### config.mk
export PLATFORM = ihp-sg13g2
export DESIGN_NAME = keypad_scanner
export DESIGN_NICKNAME = d
export VERILOG_FILES = /design/src/rtl/keypad_pkg.sv /design/src/rtl/sync2.sv /design/src/rtl/keypad_scanner.sv
export SDC_FILE = /design/constraint.sdc
export NUM_CORES = 1
export LEC_CHECK = 0
export BUFFER_PORTS_ARGS = -buffer_cell sg13g2_buf_2
export CAP_MARGIN = 20
export CORE_MARGIN = 24
export CORE_UTILIZATION = 53
export DETAILED_ROUTE_END_ITERATION = 8
export GPL_TIMING_DRIVEN = 0
export PLACE_DENSITY_LB_ADDON = 0.2
export SETUP_SLACK_MARGIN = 0.3
export SYNTH_ARGS = -nofsm -noshare
export SYNTH_HDL_FRONTEND = slang
export SYNTH_SLANG_ARGS = --single-unit
### constraint.sdc
create_clock -name CLK -period 1.6 [get_ports CLK]
set_clock_uncertainty 0.2 [all_clocks]
set_input_delay 0.24 -clock CLK [delete_from_list [all_inputs] [get_ports CLK]]
set_output_delay 0.24 -clock CLK [all_outputs]
set_load 0.02 [all_outputs]
### src/rtl/keypad_pkg.sv
// Shared types, constants and key decode helpers for the 4x3 keypad scanner.
package keypad_pkg;

  typedef enum logic [1:0] {
    SCAN     = 2'd0,
    DEBOUNCE = 2'd1,
    HELD     = 2'd2,
    RELEASE  = 2'd3
  } state_t;

  localparam logic [3:0] KEY_STAR  = 4'd10;
  localparam logic [3:0] KEY_HASH  = 4'd11;
  localparam logic [3:0] ROWS_IDLE = 4'b1111;

  // Row r, column c -> key code; column index 3 is treated as column 0.
  function automatic logic [3:0] key_code(input logic [1:0] row, input logic [1:0] col);
    logic [1:0] c;
    c = (col == 2'd3) ? 2'd0 : col;
    if (row == 2'd3) begin
      case (c)
        2'd0:    key_code = KEY_STAR;
        2'd1:    key_code = 4'd0;
        default: key_code = KEY_HASH;
      endcase
    end else begin
      key_code = ({2'b00, row} * 4'd3) + {2'b00, c} + 4'd1;
    end
  endfunction

  function automatic logic one_low(input logic [3:0] rows);
    case (rows)
      4'b1110, 4'b1101, 4'b1011, 4'b0111: one_low = 1'b1;
      default:                            one_low = 1'b0;
    endcase
  endfunction

  function automatic logic [1:0] low_index(input logic [3:0] rows);
    case (rows)
      4'b1101: low_index = 2'd1;
      4'b1011: low_index = 2'd2;
      4'b0111: low_index = 2'd3;
      default: low_index = 2'd0;
    endcase
  endfunction

  function automatic logic [3:0] row_pattern(input logic [1:0] row);
    row_pattern = ~(4'b0001 << row);
  endfunction

  function automatic logic [2:0] col_drive(input logic [1:0] idx);
    case (idx)
      2'd1:    col_drive = 3'b101;
      2'd2:    col_drive = 3'b011;
      default: col_drive = 3'b110;
    endcase
  endfunction

  function automatic logic [1:0] next_col(input logic [1:0] idx);
    case (idx)
      2'd0:    next_col = 2'd1;
      2'd1:    next_col = 2'd2;
      default: next_col = 2'd0;
    endcase
  endfunction

endpackage

### src/rtl/sync2.sv
// Generic two-flop synchronizer; resets to all ones to match idle pulled-up inputs.
module sync2 #(
  parameter int W = 1
) (
  input  logic         CLK,
  input  logic         RESET_N,
  input  logic [W-1:0] D,
  output logic [W-1:0] Q
);

  logic [W-1:0] meta;

  always_ff @(posedge CLK or negedge RESET_N) begin
    if (!RESET_N) begin
      meta <= '1;
      Q    <= '1;
    end else begin
      meta <= D;
      Q    <= meta;
    end
  end

endmodule

### src/rtl/keypad_scanner.sv
// 4x3 matrix keypad scanner: column scan, press/release debounce, one pulse per press.
module keypad_scanner
  import keypad_pkg::*;
#(
  parameter int SCAN_DIV        = 4,
  parameter int DEBOUNCE_CYCLES = 8,
  parameter int CNT_W           = 8
) (
  input  logic       CLK,
  input  logic       RESET_N,
  input  logic [3:0] ROW,
  output logic [2:0] COL,
  output logic [3:0] ITEM_CODE,
  output logic       KEY_PRESS,
  output logic       CLEAR,
  output logic       BUSY
);

  localparam logic [CNT_W-1:0] DWELL_LAST = CNT_W'(SCAN_DIV - 1);
  localparam logic [CNT_W-1:0] DEB_LAST   = CNT_W'(DEBOUNCE_CYCLES - 1);
  localparam logic [CNT_W-1:0] CNT_MAX    = '1;
  localparam logic [CNT_W-1:0] CNT_ONE    = CNT_W'(1);

  logic [3:0]       rs;
  state_t           state_q, state_d;
  logic [1:0]       col_q, col_d;
  logic [CNT_W-1:0] dwell_q, dwell_d;
  logic [CNT_W-1:0] cnt_q, cnt_d;
  logic [1:0]       key_row_q, key_row_d;
  logic [1:0]       key_col_q, key_col_d;
  logic             fire_q, fire_d;
  logic [3:0]       code;

  sync2 #(.W(4)) u_row_sync (
    .CLK     (CLK),
    .RESET_N (RESET_N),
    .D       (ROW),
    .Q       (rs)
  );

  assign code = key_code(key_row_q, key_col_q);
  assign COL  = col_drive(col_q);
  assign BUSY = (state_q != SCAN);

  always_comb begin
    state_d   = state_q;
    col_d     = col_q;
    dwell_d   = dwell_q;
    cnt_d     = cnt_q;
    key_row_d = key_row_q;
    key_col_d = key_col_q;
    fire_d    = 1'b0;
    case (state_q)
      SCAN: begin
        if (dwell_q == DWELL_LAST) begin
          dwell_d = '0;
          if (one_low(rs)) begin
            key_row_d = low_index(rs);
            key_col_d = (col_q == 2'd3) ? 2'd0 : col_q;
            cnt_d     = '0;
            state_d   = DEBOUNCE;
          end else begin
            // Idle or ghosting across several rows: move on to the next column.
            col_d = next_col(col_q);
          end
        end else if (dwell_q != CNT_MAX) begin
          dwell_d = dwell_q + CNT_ONE;
        end
      end
      DEBOUNCE: begin
        if (rs == row_pattern(key_row_q)) begin
          if (cnt_q >= DEB_LAST) begin
            state_d = HELD;
            fire_d  = 1'b1;
          end else if (cnt_q != CNT_MAX) begin
            cnt_d = cnt_q + CNT_ONE;
          end
        end else begin
          state_d = SCAN;
          col_d   = next_col(col_q);
          dwell_d = '0;
        end
      end
      HELD: begin
        if (rs == ROWS_IDLE) begin
          cnt_d   = '0;
          state_d = RELEASE;
        end
      end
      RELEASE: begin
        if (rs == ROWS_IDLE) begin
          if (cnt_q >= DEB_LAST) begin
            state_d = SCAN;
            col_d   = 2'd0;
            dwell_d = '0;
          end else if (cnt_q != CNT_MAX) begin
            cnt_d = cnt_q + CNT_ONE;
          end
        end else begin
          cnt_d   = '0;
          state_d = HELD;
        end
      end
      default: state_d = SCAN;
    endcase
  end

  always_ff @(posedge CLK or negedge RESET_N) begin
    if (!RESET_N) begin
      state_q   <= SCAN;
      col_q     <= 2'd0;
      dwell_q   <= '0;
      cnt_q     <= '0;
      key_row_q <= 2'd0;
      key_col_q <= 2'd0;
      fire_q    <= 1'b0;
    end else begin
      state_q   <= state_d;
      col_q     <= col_d;
      dwell_q   <= dwell_d;
      cnt_q     <= cnt_d;
      key_row_q <= key_row_d;
      key_col_q <= key_col_d;
      fire_q    <= fire_d;
    end
  end

  // fire_q marks the first HELD cycle; pulses follow it by one edge.
  always_ff @(posedge CLK or negedge RESET_N) begin
    if (!RESET_N) begin
      ITEM_CODE <= 4'd0;
      KEY_PRESS <= 1'b0;
      CLEAR     <= 1'b0;
    end else begin
      KEY_PRESS <= fire_q && (code <= 4'd9);
      CLEAR     <= fire_q && (code == KEY_STAR);
      if (fire_q && (code <= 4'd9)) begin
        ITEM_CODE <= code;
      end
    end
  end

endmodule

# After elaboration in Yosys (flattened, before gate mapping)
# Cells that the tools add are included.
[word_totals]
ff_bits = 39
in_bits = 6
output_inout_bits = 10
word_cells = 104
[classes]
n_addsub = 4
n_mul = 1
order_cmp = 2
eq_ne = 30
n_shift = 1
muxes = 40
n_bitwise = 1
n_reduce_logical = 13
[op_table]
columns = ["cell", "count"]
rows = [
  ["two-way mux 8 bit", 12],
  ["case mux 8 bit (4 select lines)", 1],
  ["two-way mux 2 bit", 13],
  ["case mux 8 bit (3 select lines)", 1],
  ["== test 4 bit (second input constant)", 5],
  ["adder 8 x 1 -> 8 bit (second input constant)", 2],
  ["!= test 2 bit (second input constant)", 8],
  ["!= test 8 bit (second input constant)", 2],
  ["== test 2 bit (second input constant)", 6],
  ["case mux 2 bit (3 select lines)", 2],
  ["AND reduction 5 bit", 2],
  ["!= test 3 bit (second input constant)", 3],
  ["== test 8 x 2 -> 1 bit (second input constant)", 1],
  [">= comparator 8 x 3 -> 1 bit (second input constant)", 1],
  ["case mux 2 bit (4 select lines)", 1],
  ["case mux 4 bit (2 select lines)", 1],
  ["== test 2 x 1 -> 1 bit (second input constant)", 3],
  ["zero test 2 bit", 3],
  ["two-way mux 1 bit", 6],
  ["case mux 3 bit (2 select lines)", 1],
  ["AND reduction 6 bit", 1],
  ["adder 4 x 1 -> 4 bit (second input constant)", 1],
  ["adder 4 x 2 -> 4 bit", 1],
  ["== test 4 x 3 -> 1 bit (second input constant)", 1],
  ["other kinds (13)", 14],
]

# Depth between registers and ports, before layout
# Gate-level depths: netlist of run 1.
[depth]
depth_word = 8
depth_mapped = 8
ltp_nobuf = 6

# Modules after synthesis
# A second synthesis of run 1 with hierarchy kept.
[unflattened]
cells_unflattened = 215
hier_area_um2 = 3574.3
[modules_own_cells]
columns = ["mod", "instances", "cells_each", "area_each_um2", "seq_area_each_um2"]
rows = [
  ["keypad_scanner", 1, 199, 3124.3, 1518.7],
  ["sync2", 1, 16, 450.0, 391.9],
]

# Worst setup path before layout of run 1
# Ideal clock, no wire load.
[synth_path]
path_type = "reg2reg"
startpoint = "reg dwell_q[2]"
endpoint = "reg dwell_q[0]"
setup_time_ns = 0.123
t_arrival_ns = 1.153
required_time_ns = 1.277
slack_ns = 0.124
stages_incl_launch_ff = 7
n_path_buf = 1
period_less_slack_ns = 1.476
cell_sequence = "dfrbpq_1 -> nand4_1 -> nor4_1 -> nor2_1 -> a221oi_1 -> buf_4 -> mux2_2"
[synth_via]
elab_chain_cells = 3
elab_cells_between_ends = 6
classes_between = "eq/ne: 3; mux: 2; reduce/logical: 1"
[synth_rtl]
columns = ["item", "line", "source"]
rows = [
  ["start, declared", "keypad_scanner.sv:27", "logic [CNT_W-1:0] dwell_q, dwell_d;"],
  ["start signal, assigned", "keypad_scanner.sv:120", "dwell_q <= dwell_d;"],
  ["== test 8 x 2 -> 1 bit or != test 8 bit (tied branches)", "keypad_scanner.sv:55, keypad_scanner.sv:66", ""],
  ["!= test 3 bit (no source line) or two-way mux 8 bit (tied branches)", "n/a", ""],
  ["AND reduction 5 bit (no source line) or case mux 8 bit (3 select lines) (tied branches)", "n/a", ""],
]
# Parallel ways exist; a longest one is shown, timed or not.
# A chain may end at the register's enable or synchronous reset.

# Final worst setup path of run 1
[layout_path]
startpoint = "reg key_row_q[0]"
endpoint = "reg dwell_q[0]"
[layout_via]
elab_chain_cells = 5
[layout_rtl]
columns = ["item", "line", "source"]
rows = [
  ["start, declared", "keypad_scanner.sv:29", "logic [1:0] key_row_q, key_row_d;"],
  ["start signal, assigned", "keypad_scanner.sv:122", "key_row_q <= key_row_d;"],
  ["<< shifter 1 x 2 -> 4 bit", "keypad_pkg.sv:47", "row_pattern = ~(4'b0001 << row);"],
  ["inverter 4 bit", "keypad_pkg.sv:47", ""],
  ["== test 4 bit", "keypad_scanner.sv:71", "if (rs == row_pattern(key_row_q)) begin"],
  ["!= test 2 bit (no source line)", "n/a", ""],
  ["AND reduction 5 bit (no source line)", "n/a", ""],
]
# No other way between the ends.

==> impl_metrics.tcl, run 1 <==
set metrics [dict create \
    status "finished with violations" \
    violations "setup timing" \
    synth_ff_type "dfrbpq_1" \
    stdcell_count 310 \
    yosysSeqAreaShare_pct 53.5 \
    final_common_cell "buf_1" \
    p_per_area_nw_per_um2 615 \
    clk_pin_slew_ps 40 \
    combPwrFrac_pct 28.6 \
    multiInputGateArea_um2 1580 \
    cts_sinks 39 \
    tap_cells 0 \
    vdd_drop_max_v 0.00511 \
    nFillCells 285 \
    yosysTopAreaCellShare_pct 53.5 \
    dieArea_um2 16900 \
    floorplan.initialDensity_pct 54.8 \
    cellLeakagePower_nw 147 \
    grt_usage_pct 5.43 \
    worst_slack_ps -0.194 \
    metal2_length_um 3600 \
    drive_gt1_share_pct 25.2 \
    hold_viol 0 \
    pre_cts_slack_ps -229 \
    ys_ff_latch 39 \
    synth.distinct_cells 31 \
    hold_end "cnt_q[7]" \
    crit_path_start_kind "flop" \
    final_cell_mix "53 x buf_1, 27 x dfrbpq_1, 21 x buf_2" \
    grt_pass1_vias 1737 \
    max_freq_mhz 625 \
    wl_metal3_um 2930 \
    clock_latency_ps 230 \
    drv_fanout 0 \
    seqPwrFrac_pct 55.3 \
    cts_tree "built" \
    power.internal_w 0.00222 \
    r2r_setup_slack_ps -0.2 \
    gp_congestion 0.492 \
    synth.avg_cell_area_um2 16.8 \
    slowest_stage "dfrbpq_2" \
    globalRoute.totalOverflow 0 \
    htreeDepth 3 \
    maxSlewHeadroom_pct 89.6 \
    yosys_warnings 1 \
    hold_depth 1 \
    final_max_slew_viol_count 0 \
    drc 0 \
    reg2reg_depth 10 \
    vias 1817 \
    power_frac_clock_pct 16.2 \
    regArea_um2 1930 \
    end_kind "flop" \
    ios 16 \
    max_stage_delay_ps 190 \
    cts_buffers 9 \
    grt_pass1_wl_um 10500 \
    period_needed_ps 1600 \
    grt_max_degree 9 \
    fp.dieH_um 130 \
    cap_violations 0 \
    coreArea_um2 6520 \
    yosys-top-cells-area "dfrbpq_1 53%, o21ai_1 4.6%, nor2_1 4.3%, inv_1 3.2%, nand2_1 3.0%" \
    crit_required_ps 1510 \
    place_hpwl_um 4020 \
    synth_fp_nets 219 \
    crit_buf_inv 5 \
    path_depth 10 \
    arrival_ps 1510 \
    rr_endpoint "dwell_q[0]" \
    fin_util_pct 72.7 \
    rsz0062_at_grt "true" \
    vias_per_cell 5.86 \
    switching_share_pct 23.7 \
    firstDrtPassIters 4 \
    final_antenna_net_count 0 \
    clk_path_buf_depth 2 \
    worstHoldPathType "reg2reg" \
    clock-root-buffer "buf_4" \
    r2r-start "key_row_q[0]" \
    hp-start "cnt_q[7]" \
    routed_wl_um 6880 \
    power_w 0.00292 \
    fin_hold_ws_ps 89.0 \
    cp_cell_sequence "buf_8 -> buf_16 -> nand2b_1 -> buf_1 -> nor4_2 -> a221oi_1 -> a221oi_1 -> buf_4 -> buf_8 -> mux2_2" \
    std_cell_rows 21 \
    top_layer_used "Metal4" \
    wl_per_cell_um 22.2 \
    die_w_um 130 \
    dp.cells 239 \
    netlist_area_um2 3570 \
    initialDrtViolationCount 130 \
    syn_inst 213 \
    timing.final.crit_share_pct 100 \
    area_growth_pct 32.6 \
    antenna_cells 0 \
    path_max_fanout 8 \
    portBuffers 15 \
    nets 311 \
    metal4_length_um 348 \
    worst_slew_pin_slew_ps 260 \
    synth_top_area_cell "dfrbpq_1" \
    antenna_found_initial 0 \
    finalSetupViolations 1 \
    critical_path_class "reg2reg" \
    switching_power_w 0.000691 \
    crit_family "buffers and inverters" \
]
[metal layers]
| layer | track usage (%) | up-vias |
|---|---|---|
| Metal1 | - | 948 |
| Metal2 | 13.9 | 797 |
| Metal3 | 8.44 | 72 |
| Metal4 | 0 | 0 |
| Metal5 | 0 | - |
[how the worst max path moves through the flow]
stage,endpoint,slack [ps],start
floorplan,dwell_q[0],190,dwell_q[3]
global placement,cnt_q[0],10,dwell_q[6]
detailed placement,dwell_q[0],-230,key_row_q[0]
CTS,ITEM_CODE[0],100,key_row_q[0]
global route,cnt_q[0],-80,key_row_q[0]
finish,dwell_q[0],-0.2,key_row_q[0]
[synth_stat cells, types with 2 or more instances]
cell / number
inv_1: 21
nand2_1: 15
nor2_1: 21
mux2_1: 6
nand3_1: 10
a221oi_1: 5
nor3_1: 6
nand2b_1: 10
or4_1: 2
buf_2: 2
o21ai_1: 18
nor4_1: 3
or3_1: 2
xnor2_1: 2
a21oi_1: 10
and2_1: 11
xor2_1: 2
a22oi_1: 4
nand4_1: 2
a21o_1: 3
buf_1: 2
nor2b_1: 5
dfrbpq_1: 39
and3_1: 2
nand3b_1: 4
[logic make-up after synthesis]
kind of cell    share of synthesized area [%]
compound gates                           11.4
simple gates                             24.7
buf+inv                                  5.18
xor+xnor                                 1.63
mux                                      3.61
flops                                    53.5
[worst register-to-register path, stage delays in order, from the launching register on]
cell      delay, ps
dfrbpq_2        190
buf_8            70
buf_16           60
nand2b_1         60
buf_1            80
nor4_2          130
a221oi_1         90
a221oi_1        190
buf_4           150
buf_8            80
mux2_2          170
[registers in the layout (all words and copies together), names as in the netlist]
signal           cells
key_col_q            2
state_q              2
ITEM_CODE            4
key_row_q            2
CLEAR                1
u_row_sync.Q         4
KEY_PRESS            1
fire_q               1
u_row_sync.meta      4
cnt_q                8
col_q                2
dwell_q              8
[stage by stage]
| stage | instance area, µm² | setup TNS [ps] |
|---|---|---|
| after CTS | 4570 | 0 |
| after global placement | 3760 | 0 |
| after global routing | 4740 | -631 |
| final | 4740 | -0.194 |
| after floorplan | 3630 | 0 |
| after detailed placement | 3840 | -1070 |
[layout make-up]
cell class / instances / area share [%]
multi-input combinational: 147 / 33.3
clock buffer: 15 / 3.68
sequential: 39 / 40.8
buffer: 6 / 1.80
inverter: 21 / 2.57
clock inverter: 1 / 0.115
timing repair buffer: 81 / 17.7
[power by group through the flow]
stage | clock (W) | sequential [W] | combinational, W
floorplan | 0 | 0.00160 | 0.000425
global placement | 0 | 0.00162 | 0.000533
detailed placement | 0 | 0.00162 | 0.000554
CTS | 0.000488 | 0.00161 | 0.000733
global route | 0.000528 | 0.00162 | 0.000908
finish | 0.000471 | 0.00161 | 0.000833
[timing repair]
item	in CTS	in global routing
gates cloned	0	0
setup buffers	37	10
hold endpoints to repair	8	0
pin swaps	15	19
gates resized for setup	23	20
hold buffers	8	0
endpoints found under the setup margin	26	27
(Power assumes the default switching activity.)
==> run 2, diff against run 1 <==
--- a/config.mk
+++ b/config.mk
@@ -8,7 +8,7 @@
 export BUFFER_PORTS_ARGS = -buffer_cell sg13g2_buf_2
 export CAP_MARGIN = 20
 export CORE_MARGIN = 24
-export CORE_UTILIZATION = 53
+export CORE_UTILIZATION = 45
 export DETAILED_ROUTE_END_ITERATION = 8
 export GPL_TIMING_DRIVEN = 0
 export PLACE_DENSITY_LB_ADDON = 0.2
==> impl_metrics.tcl, run 2 (synthesis results as in run 1) <==
set metrics [dict create \
    clk_path_buf_depth 2 \
    worstHoldPathType "reg2reg" \
    antenna_cells 0 \
    pre_cts_slack_ps -268 \
    maxSlewHeadroom_pct 90.8 \
    wl_per_cell_um 21.9 \
    antenna_found_initial 0 \
    cellLeakagePower_nw 206 \
    max_freq_mhz 648 \
    tap_cells 0 \
    vdd_drop_max_v 0.00398 \
    firstDrtPassIters 4 \
    initialDrtViolationCount 133 \
    timing.final.crit_share_pct 96.5 \
    final_cell_mix "40 x buf_1, 29 x dfrbpq_1, 26 x buf_2" \
    worst_slack_ps 55.9 \
    worst_slew_pin_slew_ps 231 \
    cp_cell_sequence "nor4_2 -> buf_1 -> buf_1 -> buf_1 -> buf_1 -> buf_1 -> buf_2 -> buf_2 -> buf_2 -> buf_2 -> buf_2 -> nand2_2 -> nand3_1 -> o21ai_1" \
    coreArea_um2 7380 \
    r2r_setup_slack_ps 60 \
    final_common_cell "buf_1" \
    period_needed_ps 1540 \
    arrival_ps 1450 \
    end_kind "flop" \
    drive_gt1_share_pct 24.2 \
    max_stage_delay_ps 210 \
    rr_endpoint "dwell_q[2]" \
    vias 1790 \
    std_cell_rows 22 \
    vias_per_cell 6.01 \
    final_max_slew_viol_count 0 \
    nFillCells 378 \
    floorplan.initialDensity_pct 48.4 \
    hold_viol 0 \
    r2r-start "dwell_q[6]" \
    rsz0062_at_grt "true" \
    grt_pass1_wl_um 10800 \
    routed_wl_um 6520 \
    finalSetupViolations 0 \
    drc 0 \
    critical_path_class "reg2reg" \
    path_max_fanout 5 \
    grt_pass1_vias 1782 \
    hp-start "u_row_sync.meta[0]" \
    die_w_um 137 \
    grt_usage_pct 4.91 \
    fp.dieH_um 137 \
    clock_latency_ps 230 \
    area_growth_pct 28.2 \
    cap_violations 0 \
    fin_hold_ws_ps 2.91 \
    cts_tree "built" \
    nets 300 \
    ios 16 \
    clock-root-buffer "buf_4" \
    cts_buffers 9 \
    status "complete, no violations" \
    drv_fanout 0 \
    top_regs "cnt_q x8, dwell_q x8" \
    final_cell_area_um2 4580 \
    crit_required_ps 1510 \
    hold_end "u_row_sync.Q[0]" \
    power_w 0.00281 \
    cts_sinks 39 \
    htreeDepth 3 \
    globalRoute.totalOverflow 0 \
    dieArea_um2 18800 \
    hold_depth 0 \
    crit_path_start_kind "flop" \
    place_hpwl_um 4020 \
    final_antenna_net_count 0 \
    p_per_area_nw_per_um2 613 \
    crit_buf_inv 10 \
    slowest_stage "dfrbpq_2" \
    clk_pin_slew_ps 40 \
    reg2reg_depth 14 \
    gp_congestion 0.479 \
    grt_max_degree 9 \
    setup_tns_ps 0 \
    portBuffers 15 \
    placed_cell_area_um2 3850 \
    crit_family "buffers and inverters" \
]
run 2: worst max path at each step:
stage                             from    endpoint  cells after the start
after floorplan             dwell_q[3]  dwell_q[0]                      6
after global placement    key_row_q[1]  dwell_q[3]                      7
after detailed placement  key_row_q[0]  dwell_q[3]                     10
after CTS                 key_row_q[0]  dwell_q[3]                     10
after global routing        dwell_q[6]  dwell_q[2]                     14
final                       dwell_q[6]  dwell_q[2]                     14
run 2: worst register-to-register path, stage delays in order (launching register included):
cell      delay (ps)
dfrbpq_2         210
nor4_2           130
buf_1            110
buf_1             70
buf_1             70
buf_1             70
buf_1             80
buf_2             80
buf_2             70
buf_2             60
buf_2             60
buf_2             70
nand2_2           40
nand3_1           40
o21ai_1           60
run 2: layer usage:
layer	vias up	routed length, µm	track usage (%)
Metal5	-	3	0
Metal4	2	267	0
Metal3	55	2790	7.57
Metal1	927	-	-
Metal2	806	3450	12.7
run 2: timing repair:
action                     4_1_cts  5_1_grt
pin swaps                       20        8
setup buffers                   31        6
hold endpoints to repair         6        0
setup endpoints to repair       26       34
gates resized for setup         19       17
hold buffers                     6        0
run 2: where the power goes:
group / internal [W] / total, W / switching (W)
clock: 0.000243 / 0.000481 / 0.000238
sequential: 0.00152 / 0.00161 / 0.0000914
combinational: 0.000385 / 0.000718 / 0.000332
run 2: stage by stage:
step	util [%]	cells
2_1_floorplan	-	213
3_3_place_gp	51.0	228
3_5_place_dp	52.2	240
4_1_cts	60.6	292
5_1_grt	62.0	298
6_report	62.0	298
run 2: layout make-up:
class	instances	area, µm²	area share, %
Buffer	6	90.7	1.98
Clock buffer	14	167	3.64
Clock inverter	1	5.44	0.119
Inverter	21	118	2.57
Multi-Input combinational cell	147	1550	33.7
Sequential cell	39	1930	42.1
Timing Repair Buffer	70	726	15.8
